## src/rtl/store_buffer_if.sv

```systemverilog
// -----------------------------------------------------------------------------
// store_buffer_if
// Bundles the pipeline-side request/response signals and the data-memory
// signals of the store buffer.
//   master : the environment (pipeline + data memory). It drives the request
//            and the combinational memory read data.
//   slave  : the store buffer itself.
// Signals:
//   req_read/req_write/req_address/req_data : pipeline load/store request
//   rd_data/stall/count                     : load result, hold, occupancy
//   mem_read/mem_write/mem_address/mem_wdata: data-memory strobes and bus
//   mem_result                              : combinational memory read data
// -----------------------------------------------------------------------------
interface store_buffer_if #(
    parameter int DEPTH = 4
);
    localparam int CW = $clog2(DEPTH) + 1;

    logic          req_read;
    logic          req_write;
    logic [31:0]   req_address;
    logic [31:0]   req_data;
    logic [31:0]   rd_data;
    logic          stall;
    logic [CW-1:0] count;
    logic          mem_read;
    logic          mem_write;
    logic [31:0]   mem_address;
    logic [31:0]   mem_wdata;
    logic [31:0]   mem_result;

    modport master (
        output req_read, req_write, req_address, req_data, mem_result,
        input  rd_data, stall, count, mem_read, mem_write, mem_address, mem_wdata
    );

    modport slave (
        input  req_read, req_write, req_address, req_data, mem_result,
        output rd_data, stall, count, mem_read, mem_write, mem_address, mem_wdata
    );
endinterface

```

## src/rtl/store_buffer.sv

```systemverilog
// -----------------------------------------------------------------------------
// store_buffer
// FIFO of pending stores sitting between the pipeline and data memory.
// Stores are buffered and written to memory only in cycles where the pipeline
// does not use the memory port (idle or stalled). Loads that match a buffered
// word either forward the youngest matching data or stall until the matching
// stores have drained.
//
// Optional feature macro: STORE_FWD_EN
//   defined   : load hits forward the youngest matching entry, no stall
//   undefined : load hits stall and drain one entry per cycle until no match
//
// Ports:
//   clk  : clock, rising edge
//   rst  : asynchronous active-low reset; discards all buffered stores
//   bus  : store_buffer_if.slave (request, response and memory signals)
// -----------------------------------------------------------------------------
module store_buffer #(
    parameter int DEPTH = 4
) (
    input  logic          clk,
    input  logic          rst,
    store_buffer_if.slave bus
);
    localparam int PW = $clog2(DEPTH);
    localparam int CW = PW + 1;

`ifdef STORE_FWD_EN
    localparam bit FWD_EN = 1'b1;
`else
    localparam bit FWD_EN = 1'b0;
`endif

    logic [31:0]   r_addr [DEPTH];
    logic [31:0]   r_data [DEPTH];
    logic [DEPTH-1:0] r_valid;
    logic [PW-1:0] r_head;
    logic [PW-1:0] r_tail;
    logic [CW-1:0] r_count;

    logic          w_match;
    logic          w_hit;
    logic [31:0]   w_fwd_data;
    logic [PW-1:0] w_idx;
    logic          w_full;
    logic          w_stall;
    logic          w_drain;
    logic          w_push;

    // Scan oldest to youngest starting at the head so the last match seen is
    // the youngest one; valid entries are exactly those between head and tail.
    always_comb begin
        w_match    = 1'b0;
        w_fwd_data = '0;
        w_idx      = '0;
        for (int k = 0; k < DEPTH; k++) begin
            w_idx = r_head + PW'(k);
            if (r_valid[w_idx] && (r_addr[w_idx][31:2] == bus.req_address[31:2])) begin
                w_match    = 1'b1;
                w_fwd_data = r_data[w_idx];
            end
        end
    end

    assign w_hit   = bus.req_read & w_match;
    assign w_full  = (r_count == CW'(DEPTH));
    assign w_stall = (bus.req_write & w_full) | (w_hit & ~FWD_EN);
    // The memory port is free only when the pipeline is idle or stalled, so a
    // push and a pop never happen on the same edge.
    assign w_drain = (r_count != '0) & ((~bus.req_read & ~bus.req_write) | w_stall);
    assign w_push  = bus.req_write & ~w_stall;

    assign bus.stall       = w_stall;
    assign bus.count       = r_count;
    assign bus.mem_write   = w_drain;
    assign bus.mem_read    = bus.req_read & ~w_hit;
    assign bus.mem_address = w_drain ? r_addr[r_head] : bus.req_address;
    assign bus.mem_wdata   = w_drain ? r_data[r_head] : '0;

    always_comb begin
        bus.rd_data = '0;
        if (!w_stall && bus.req_read) begin
            if (!w_hit)
                bus.rd_data = bus.mem_result;
            else if (FWD_EN)
                bus.rd_data = w_fwd_data;
        end
    end

    // Entry payload needs no reset: the valid bits alone decide occupancy.
    always_ff @(posedge clk) begin
        if (w_push) begin
            r_addr[r_tail] <= bus.req_address;
            r_data[r_tail] <= bus.req_data;
        end
    end

    always_ff @(posedge clk or negedge rst) begin
        if (!rst) begin
            r_valid <= '0;
            r_head  <= '0;
            r_tail  <= '0;
            r_count <= '0;
        end else begin
            if (w_push) begin
                r_valid[r_tail] <= 1'b1;
                r_tail          <= r_tail + PW'(1);
            end
            if (w_drain) begin
                r_valid[r_head] <= 1'b0;
                r_head          <= r_head + PW'(1);
            end
            r_count <= r_count + CW'(w_push) - CW'(w_drain);
        end
    end
endmodule

```

## src/flat_wrapper.sv

```systemverilog
// flat-port wrapper written by rule: the top's interface ports become plain ports
module store_buffer_flat 
#(
    parameter int DEPTH = 4
)
  (clk, rst, bus_req_read, bus_req_write, bus_req_address, bus_req_data, bus_mem_result, bus_rd_data, bus_stall, bus_count, bus_mem_read, bus_mem_write, bus_mem_address, bus_mem_wdata);
  store_buffer_if #(.DEPTH(DEPTH)) bus_i ();
  input  logic clk;
  input  logic rst;
  input wire logic [$bits(bus_i.req_read)-1:0] bus_req_read;
  input wire logic [$bits(bus_i.req_write)-1:0] bus_req_write;
  input wire logic [$bits(bus_i.req_address)-1:0] bus_req_address;
  input wire logic [$bits(bus_i.req_data)-1:0] bus_req_data;
  input wire logic [$bits(bus_i.mem_result)-1:0] bus_mem_result;
  output wire logic [$bits(bus_i.rd_data)-1:0] bus_rd_data;
  output wire logic [$bits(bus_i.stall)-1:0] bus_stall;
  output wire logic [$bits(bus_i.count)-1:0] bus_count;
  output wire logic [$bits(bus_i.mem_read)-1:0] bus_mem_read;
  output wire logic [$bits(bus_i.mem_write)-1:0] bus_mem_write;
  output wire logic [$bits(bus_i.mem_address)-1:0] bus_mem_address;
  output wire logic [$bits(bus_i.mem_wdata)-1:0] bus_mem_wdata;
  assign bus_i.req_read = bus_req_read;
  assign bus_i.req_write = bus_req_write;
  assign bus_i.req_address = bus_req_address;
  assign bus_i.req_data = bus_req_data;
  assign bus_i.mem_result = bus_mem_result;
  assign bus_rd_data = bus_i.rd_data;
  assign bus_stall = bus_i.stall;
  assign bus_count = bus_i.count;
  assign bus_mem_read = bus_i.mem_read;
  assign bus_mem_write = bus_i.mem_write;
  assign bus_mem_address = bus_i.mem_address;
  assign bus_mem_wdata = bus_i.mem_wdata;
  store_buffer #(.DEPTH(DEPTH)) u_core (.clk(clk), .rst(rst), .bus(bus_i));
endmodule
```

## config.mk

```make
export PLATFORM = ihp-sg13g2
export DESIGN_NAME = store_buffer_flat
export DESIGN_NICKNAME = d
export VERILOG_FILES = /design/src/rtl/store_buffer_if.sv /design/src/rtl/store_buffer.sv /design/src/flat_wrapper.sv
export SDC_FILE = /design/constraint.sdc
export NUM_CORES = 1
export LEC_CHECK = 0
export BUFFER_PORTS_ARGS = -buffer_cell sg13g2_buf_4
export CAP_MARGIN = 15
export CORE_MARGIN = 35
export CORE_UTILIZATION = 65
export CTS_CLUSTER_DIAMETER = 120
export DETAILED_ROUTE_END_ITERATION = 10
export GPL_TIMING_DRIVEN = 0
export PLACE_DENSITY = 0.89
export SYNTH_ARGS = -nofsm -noshare
export SYNTH_HDL_FRONTEND = slang
export SYNTH_SLANG_ARGS = --single-unit
```

## constraint.sdc

```tcl
create_clock -name clk -period 5.52 [get_ports clk]
set_clock_uncertainty 0.15 [all_clocks]
set_input_delay 0.552 -clock clk [delete_from_list [all_inputs] [get_ports clk]]
set_output_delay 0.552 -clock clk [all_outputs]
set_load 0.05 [all_outputs]
```

### Yosys cells after proc, flatten, opt, wreduce, memory -nomap -nowiden

Memory sizes are Yosys's and may differ from the RTL's.
Cells that the tools add are included.
Widths: inputs -> output; s select.

* register bits: 11
* bits in writable memories: 256
* input port bits: 100
* output and inout port bits: 102
* memories: 2

Memories
* u_core.r_addr: depth 4, width 32, rd ports 4, clocked after Yosys merged registers in 0, write ports 1, line store_buffer.sv:34 `logic [31:0] r_addr [DEPTH];`
* u_core.r_data: depth 4, width 32, rd ports 1, clocked after Yosys merged registers in 0, write ports 1, line store_buffer.sv:35 `logic [31:0] r_data [DEPTH];`

* add/sub/neg operators: 6
* order comparisons: 7
* equal/unequal tests: 5
* muxes and demuxes: 24
* bitwise gates (word level): 15
* reductions and logical operators: 9

Operator list (number)
* $mux 32: 4
* $eq 30x30->1: 4
* $lt 2x3->1 const B: 5
* $mux 1: 12
* $bmux 1 s2: 4
* $mux 4: 2
* $logic_and 1x1->1: 7
* $and 1x1->1: 6
* $add 2x1->2 const B: 2
* $add 2x2->2 const B: 2
* $and 4x4->4: 1
* $demux 1 s2: 2
* $ge 2x1->1 const B: 2
* $not 1->1: 4
* $not 4->4: 1
* $or 4x4->4: 1
* $add 3x1->3: 1
* $eq 3x3->1 const B: 1
* $reduce_bool 3->1: 1
* $sub 3x1->3: 1
* $or 1x1->1: 2
* $logic_not 1->1: 1

### Longest topological paths before layout

Gate-level depths: netlist of run 1.

* word-level depth: 14
* gate-level depth with buffers: 18

### Least setup slack after synthesis of run 1

No wires, ideal clock.

* path type: input -> output
* from: in bus_req_address[11]
* to: out bus_mem_address[10]
* arrival time: 2.198 ns
* slack: 2.620 ns
* cell stages on the path: 12
* cell sequence: buf_1 > buf_1 > xor2_1 > or4_1 > a22oi_1 > and4_1 > nor4_2 > o21ai_1 > buf_2 > buf_4 > buf_2 > o21ai_1

* cells in the longest elaborated chain, start to end: 11
* elaborated cells on any way between the ends: 17
* classes of those cells: eq/ne: 4; mux: 5; bitwise: 4; reduce/logical: 4

Ends and longest elaborated chain
* start, declared: line flat_wrapper.sv:12 `input wire logic [$bits(bus_i.req_address)-1:0] bus_req_address;`
* $eq 30x30->1: line store_buffer.sv:58 `if (r_valid[w_idx] && (r_addr[w_idx][31:2] == bus.req_address[31:2])) begin`
* $logic_and 1x1->1: line store_buffer.sv:58
* $mux 1 (3 in a row): line store_buffer.sv:58
* $mux 1 *: line store_buffer.sv:58
* $and 1x1->1 *: line store_buffer.sv:65 `assign w_hit = bus.req_read & w_match;`
* $or 1x1->1 *: line store_buffer.sv:67 `assign w_stall = (bus.req_write & w_full) | (w_hit & ~FWD_EN);`
* $or 1x1->1 *: line store_buffer.sv:70 `assign w_drain = (r_count != '0) & ((~bus.req_read & ~bus.req_write) | w_stall);`
* $and 1x1->1 *: line store_buffer.sv:70
* $mux 32 *: line store_buffer.sv:77 `assign bus.mem_address = w_drain ? r_addr[r_head] : bus.req_address;`
* end, declared: line flat_wrapper.sv:20 `output wire logic [$bits(bus_i.mem_address)-1:0] bus_mem_address;`

Mark *: on every way between the ends. The rest lies on a longest branch, timed or not.

### Worst setup path in the final report of run 1

* from: reg u_core.r_head[0]
* to: out bus_mem_address[9]

* cells in the longest elaborated chain, start to end: 12
* elaborated cells on any way between the ends: 29
* classes of those cells: add/sub: 3; eq/ne: 4; mux: 13; bitwise: 4; reduce/logical: 4; memory: 1

Ends and longest elaborated chain
* start, declared: line store_buffer.sv:37 `logic [PW-1:0] r_head;`
* start signal, assigned: line store_buffer.sv:111 `r_head <= r_head + PW'(1);`
* $add 2x1->2, or another cell as far along: line store_buffer.sv:57 `w_idx = r_head + PW'(k);`
* $mem_v2 4x32, or another cell as far along
* $eq 30x30->1, or another cell as far along: line store_buffer.sv:58
* $logic_and 1x1->1 or $mux 1 (tied branches): line store_buffer.sv:58
* $mux 1 (3 in a row): line store_buffer.sv:58
* $and 1x1->1: line store_buffer.sv:65
* $or 1x1->1: line store_buffer.sv:67
* $or 1x1->1: line store_buffer.sv:70
* $and 1x1->1: line store_buffer.sv:70
* $mux 32 *: line store_buffer.sv:77

Mark *: on every way between the ends. The rest lies on a longest branch, timed or not. The select of a mux whose other input is x is not followed.

==> results of run 1 <==
-- logic make-up (layout without fill, tap and decap cells) --
kind of cell / Yosys count / after routing / synth area share (%)
compound gates: 139 / 139 / 4.42
xor+xnor: 93 / 93 / 4.28
buf+inv: 203 / 536 / 9.14
flops: 267 / 267 / 41.5
mux: 476 / 476 / 31.1
other cells: 1 / 256 / 0.0230
simple gates: 329 / 329 / 9.55
-- final timing paths --
kind	from	to	slack [ns]	depth (start not counted)
worst max-delay path	u_core.r_head[0]$_DFFE_PN0P_	bus_mem_address[9]	0.18	24
worst min-delay path	u_core.r_data[1][8]$_DFFE_PP_	u_core.r_data[1][8]$_DFFE_PP_	0.17	1
worst max register to register	u_core.r_head[0]$_DFFE_PN0P_	u_core.r_addr[2][25]$_DFFE_PP_	0.44	26
worst min register to register	u_core.r_data[1][8]$_DFFE_PP_	u_core.r_data[1][8]$_DFFE_PP_	0.17	1
max in group asynchronous	rst	u_core.bus.count[1]$_DFF_PN0_	4.57	2
min in group asynchronous	rst	u_core.r_valid[1]$_DFF_PN0_	0.27	1
-- stage by stage --
| stage | std cells | total power, mW | hold WS [ns] | util, % | instance area, µm² |
|---|---|---|---|---|---|
| after global routing | 2096 | 12.7 | 0.175 | 81.8 | 38700 |
| final | 2096 | 12.3 | 0.166 | 81.8 | 38700 |
| after floorplan | 1763 | 8.56 | 0.133 | - | 33400 |
| after detailed placement | 2043 | 10.3 | 0.160 | 77.3 | 36600 |
| after CTS | 2093 | 12.2 | 0.168 | 81.7 | 38700 |
| after global placement | 1935 | 9.97 | 0.158 | 75.7 | 35900 |
-- cell type report --
type | count | share of cell area, %
sequential | 267 | 33.8
buffer | 164 | 6.84
inverter | 39 | 0.590
multi-input combinational | 1037 | 40.1
timing repair buffer | 283 | 8.56
clock buffer | 50 | 5.35
tie | 256 | 4.80
-- sequential cells by signal (all words and copies together) (netlist names) --
register,flops
u_core.bus.count,3
u_core.r_addr,128
u_core.r_data,128
u_core.r_head,2
u_core.r_tail,2
u_core.r_valid,4
-- worst reg2reg max path: stages (launching register included) --
cell	delay, ns
dfrbpq_1	0.19
buf_8	0.09
buf_2	0.22
buf_8	0.15
buf_2	0.23
buf_8	0.15
buf_1	0.24
buf_8	0.15
buf_1	0.24
buf_4	0.19
buf_1	0.20
nand3_1	0.13
a221oi_1	0.23
and4_1	0.21
nor4_2	0.05
buf_2	0.11
buf_1	0.10
nand2b_1	0.15
buf_8	0.12
buf_1	0.13
nand4_1	0.10
buf_4	0.13
buf_16	0.08
buf_1	0.41
buf_16	0.19
buf_1	0.34
mux2_1	0.25
-- what timing repair did --
item	4_1_cts	5_1_grt
hold buffers	0	0
gates resized for setup	2	4
setup endpoints to repair	16	16
pin swaps	0	1
setup buffers	0	3
cloned	0	0
-- power by group --
group / internal, mW / switching [mW] / total (mW)
sequential: 3.97 / 0.425 / 4.40
combinational: 3.07 / 3.05 / 6.12
clock: 1.19 / 0.602 / 1.80
total: 8.24 / 4.07 / 12.3
-- cells in the final DEF (no fill, tap or decap), drive strengths merged, types with 17 or more instances in the layout --
cell and instances:
and2 93, nand3 23, xnor2 84, mux2 419, inv 39, nor2 42, nor3 17, nand4 26
a21oi 41, mux4 57, dfrbpq 267, nand2b 22, buf 497, nor4 17, tiehi 256, a22oi 23
nand2 55, o21ai 56
-- per-layer routing --
layer,vias up,GRT usage (%),wire [µm]
Metal5,-,0.332,1400
Metal2,6678,31.5,41300
Metal3,1074,18.8,34100
Metal4,161,1.97,9040
Metal1,6534,-,-
==> results.toml, run 1 <==
[synth]
yosysSeqAreaShare_pct = 41.5
synth.area.top_cells = "dfrbpq_1 42%, mux2_1 24%, mux4_1 6.9%"
synthTopCellsByCount = "412 x mux2_1, 267 x dfrbpq_1, 93 x and2_1, 84 x xnor2_1, 62 x buf_1"
syn_avg_cell_area_um2 = 20.9
synthMostInstantiatedCell = "mux2_1"
syn_area_um2 = 31500
yosysTopAreaCell = "dfrbpq_1"
yosys.cell_types.count = 37
yosys_register_bits = 267
yosys_most_used_dff = "dfrbpq_1"
yosys_warnings = 1
yosys.area.top_type_share_pct = 41.5
synth_cells = 1508

[timing]
fmax_ghz = 0.187
setup_tns_ns = 0
setup_viol = 0
slew_headroom_pct = 77.4
min_period_ns = 5.34
rsz0062_at_grt = "false"
hold_viol_final = 0
worst_slew_pin_slew_ns = 0.567
drv_fanout = 0
post-route-period-util_pct = 96.8
maxSlewViolCount = 0
post-route-worst-setup-slack_ns = 0.178

[critical_path]
cp.required_ns = 4.82
max_stage_delay_ns = 0.24
path_class = "flip-flop to output port"
arrival_ns = 4.64
cpMostUsedCell = "buf_2"
critPathBufInv = 18
cp_top_family = "buffers and inverters"
start_kind = "flip-flop"
cp_max_fo = 8
crit_path_top_delay_cell = "buf_1"
worstSetupEndpointType = "output port"
path_cells = "buf_8 -> buf_2 -> buf_8 -> buf_2 -> buf_8 -> buf_1 -> buf_8 -> buf_1 -> buf_4 -> buf_1 -> nand3_1 -> a221oi_1 -> and4_1 -> nor4_2 -> buf_2 -> o21ai_1 -> buf_2 -> buf_1 -> buf_4 -> buf_2 -> buf_2 -> buf_1 -> o21ai_1 -> buf_4"

[die]
fp.dieH_um = 290
die-area_um2 = 84200
io_pins = 202
initial_utilization_pct = 66.5
std_cell_rows = 57
taps = 0
coreArea_um2 = 47400
die_w_um = 290

[detailed_routing]
wire_per_inst_um = 40.9
first_iter_violations = 1460
wirelength_mm = 85.8
firstDrtPassIters = 5
drc_errors = 0
drt.antenna.violating_nets = 0
route.vias.total = 14400
viasPerCell = 6.89

[cells_and_area]
area_growth_syn_to_layout_pct = 23.0
multi_input_area_um2 = 15500
nets = 2191
fill_cells = 1622
diodes = 0
drive_gt1_share_pct = 16.7
seq_area_um2 = 13100

[global_route]
grt-ovfl-total = 0
grt_use_total_pct = 12.8
antenna_found_initial = 0
grt_max_degree = 9
grt_pass1_wl_mm = 121
grt_pass1_vias = 14100

[job]
maxCapViolations = 0

[place]
dp_hpwl_mm = 67.8
port_buffers = 172
gp_congestion = 0.679
dp_slack_ns = 0.221

[worst_hold_path]
hold_path_class = "flip-flop to flip-flop"

[clock_network]
root_buffer = "buf_8"
path_clk_slew_ns = 0.03
clock_path_buffers = 3
cts_sinks = 267
insertion_delay_ns = 0.32
cts.htree.levels = 3
cts_made_buffers = 43
cts_tree = "done"

[run_status]
status = "finished, final reports clean"

[power_and_ir_drop]
peakVddDrop_mv = 6.06
power.leakage_nw = 908
power.density_nw_per_um2 = 318
Power figures use the tool's default switching activity.
==> run 2, diff against run 1 <==
--- a/config.mk
+++ b/config.mk
@@ -5,14 +5,15 @@
 export SDC_FILE = /design/constraint.sdc
 export NUM_CORES = 1
 export LEC_CHECK = 0
+export ABC_AREA = 1
 export BUFFER_PORTS_ARGS = -buffer_cell sg13g2_buf_4
 export CAP_MARGIN = 15
 export CORE_MARGIN = 35
-export CORE_UTILIZATION = 65
+export CORE_UTILIZATION = 61
 export CTS_CLUSTER_DIAMETER = 120
 export DETAILED_ROUTE_END_ITERATION = 10
 export GPL_TIMING_DRIVEN = 0
-export PLACE_DENSITY = 0.89
+export PLACE_DENSITY = 0.83
 export SYNTH_ARGS = -nofsm -noshare
 export SYNTH_HDL_FRONTEND = slang
 export SYNTH_SLANG_ARGS = --single-unit
==> constraint.sdc (replaced) <==
create_clock -name clk -period 5.6 [get_ports clk]
set_clock_uncertainty 0.15 [all_clocks]
set_input_delay 0.56 -clock clk [delete_from_list [all_inputs] [get_ports clk]]
set_output_delay 0.56 -clock clk [all_outputs]
set_load 0.05 [all_outputs]
==> run 2 against run 1 <==
Critical path depth increased by 6. Critical endpoint is now bus_mem_wdata[26]. Sequential power decreased by 4%. Register-to-register slack improved by 0.58 ns. Worst hold slack got worse by 0.027 ns. Combinational power increased by 3.3%. Final area increased by 6.4%. Power increased by 0.40%. Via count increased by 36%. Routed wire length increased by 25%. Die area increased by 11%. Cell count increased by 44%. Synthesized cell count increased by 59%.
==> results.toml, run 2 <==
[timing]
min_period_ns = 5.33
post-route-period-util_pct = 95.2
fmax_ghz = 0.188
rsz0062_at_grt = "false"
hold_viol_final = 0
setup_tns_ns = 0
slew_headroom_pct = 75.7
maxSlewViolCount = 0
worst_slew_pin_slew_ns = 0.609
drv_fanout = 0
setup_viol = 0

[synth]
yosys_most_used_dff = "dfrbpq_1"
yosys_warnings = 1
yosysTopAreaCell = "dfrbpq_1"
yosys.cell_types.count = 29
synth.area.top_cells = "dfrbpq_1 39%, nand2_1 17%, o21ai_1 6.7%"
syn_avg_cell_area_um2 = 14.1
synthSimpleGateAreaFrac_pct = 32.5
synthMostInstantiatedCell = "nand2_1"
synth_cells = 2393
synth_xor_xnor_area_share_pct = 2.58
yosys.area.top_type_share_pct = 38.7
synth-compound-area-share_pct = 11.9
syn_area_um2 = 33800
synthTopCellsByCount = "781 x nand2_1, 267 x dfrbpq_1, 250 x o21ai_1, 199 x nand3_1, 157 x nand2_2"
synth_comb_area_leader = "simple AND/OR/NAND/NOR gates"
synth.area.mux_share_pct = 0
yosysSeqAreaShare_pct = 38.7
yosys_register_bits = 267

[critical_path]
cpMostUsedCell = "buf_16"
crit_path_top_delay_cell = "buf_1"
max_stage_delay_ns = 0.32
r2r_cells = 30
path_class = "flip-flop to output port"
cp.required_ns = 4.89
start_kind = "flip-flop"
arrival_ns = 4.62
worstSetupEndpointType = "output port"
cp_max_fo = 8

[die]
std_cell_rows = 61
taps = 0
die_w_um = 305
coreArea_um2 = 54200
die-area_um2 = 93200
initial_utilization_pct = 62.3
io_pins = 202
fp.dieH_um = 305

[detailed_routing]
viasPerCell = 6.53
drc_errors = 0
firstDrtPassIters = 5
wl_metal4_mm = 16.6
wl_metal3_mm = 43.5
metal2Wirelength_mm = 45.8
first_iter_violations = 2357
drt.antenna.violating_nets = 0
wire_per_inst_um = 35.7
route.vias.total = 19700
wirelength_mm = 107

[global_route]
grt-ovfl-total = 0
grt_pass1_vias = 18100
antenna_found_initial = 0
grt_use_total_pct = 14.5
grt_pass1_wl_mm = 151
grt_max_degree = 11

[clock_network]
holdBufCountCts = 0
path_clk_slew_ns = 0.03
root_buffer = "buf_8"
cts.htree.levels = 3
cts_made_buffers = 43
cts_tree = "done"
insertion_delay_ns = 0.32
cts_sinks = 267
clock_path_buffers = 3

[power_and_ir_drop]
power_frac_comb_pct = 51.2
power_mw = 12.4
sw_frac_of_total_pct = 40.2
peakVddDrop_mv = 11.2
p_sw_mw = 4.97
power.leakage_nw = 1130
pwr-share-seq_pct = 34.3
power_frac_clock_pct = 14.5
power.density_nw_per_um2 = 300
intPower_mw = 7.39

[cells_and_area]
diodes = 0
final_common_cell = "nand2_1"
mostFrequentLayoutCells = "781 x nand2_1, 267 x dfrbpq_1, 256 x tiehi, 250 x o21ai_1, 199 x nand3_1"
drive_gt1_share_pct = 19.9
area_growth_syn_to_layout_pct = 22.0
fill_cells = 2499
reg.largest.list = "u_core.r_addr (128), u_core.r_data (128), u_core.r_valid (4)"
nets = 3106

[run_status]
status = "finished, final reports clean"

[worst_hold_path]
hold_path_class = "flip-flop to flip-flop"
whs_path_depth = 2

[place]
gp_congestion = 0.653
port_buffers = 171
dp_hpwl_mm = 87.2

[job]
maxCapViolations = 0
## run 2: cell count changes after synthesis, moves of 82 or more
cell     change
inv_1       +82
nand3_1    +176
nand2_1    +726
o21ai_1    +194
nand2_2    +157
and2_1      -91
mux2_1     -412
## run 2: area by class of cell
class,count,area [µm²],share of cell area (%)
clock buffers,50,2070,5.03
repair buffers,313,3520,8.53
plain buffers,185,4120,10.0
multi-input cells,1819,15900,38.5
flip-flops and latches,267,13100,31.7
inverters,121,693,1.68
tie cells,256,1860,4.51
## run 2: cells by family (layout without fill, tap and decap cells)
family                    count (synthesis)  in the layout
DFF                                     267            267
and+or+nand+nor                        1344           1344
other                                     1            256
buffers and inverters                   306            669
AOI/OAI and AO/OA                       415            415
xor gates and xnor gates                 60             60
## run 2: path summary, 6_finish.rpt
kind | startpoint | end | slack, ns
setup / recovery | u_core.r_head[0]$_DFFE_PN0P_ | bus_mem_wdata[26] | 0.27
hold / removal | u_core.r_data[1][17]$_DFFE_PP_ | u_core.r_data[1][17]$_DFFE_PP_ | 0.14
setup reg to reg | u_core.r_head[0]$_DFFE_PN0P_ | u_core.r_addr[0][23]$_DFFE_PP_ | 1.02
hold reg to reg | u_core.r_data[1][17]$_DFFE_PP_ | u_core.r_data[1][17]$_DFFE_PP_ | 0.14
max in group asynchronous | rst | u_core.r_valid[0]$_DFF_PN0_ | 4.66
min in group asynchronous | rst | u_core.r_tail[1]$_DFFE_PN0P_ | 0.29
## run 2: per-layer routing
| metal | global-route usage (%) | part of all wire [%] |
|---|---|---|
| Metal5 | 0.413 | 1.5 |
| Metal4 | 3.07 | 15 |
| Metal3 | 21.5 | 40 |
| Metal2 | 34.4 | 43 |
## run 2: power by group through the flow
stage / Clock, mW / Sequential, mW / Combinational [mW]
3_5_place_dp: 0 / 4.23 / 6.08
4_1_cts: 1.78 / 4.22 / 6.13
5_1_grt: 1.84 / 4.29 / 6.65
3_3_place_gp: 0 / 4.20 / 5.57
6_report: 1.80 / 4.24 / 6.32
2_1_floorplan: 0 / 4.12 / 4.06
## run 2: through the flow
step | std cells | worst slack, ns | utilization (%) | hold WS [ns] | instance area [µm²]
3_5_place_dp | 2960 | 0.328 | 72.2 | 0.131 | 39100
6_report | 3011 | 0.267 | 76.0 | 0.139 | 41200
5_1_grt | 3011 | 0.103 | 76.0 | 0.148 | 41200
2_1_floorplan | 2648 | 2.77 | - | 0.117 | 35600
4_1_cts | 3010 | 0.167 | 76.0 | 0.139 | 41200
3_3_place_gp | 2819 | 2.32 | 70.3 | 0.127 | 38100
## run 2: critical path: cells and delay by family (launching register included)
kind                   cells  cell delay [ns]
AND/OR/NAND/NOR           13             1.04
buffers and inverters     15             2.74
AO/OA/AOI/OAI              1             0.08
XOR/XNOR                   1             0.21
flip-flops                 1             0.21
## run 2: repair_timing
item                       in CTS  in global routing
resized for setup               1                  1
setup endpoints to repair       8                  8
pin swaps                       0                  0
setup buffers                   0                  0
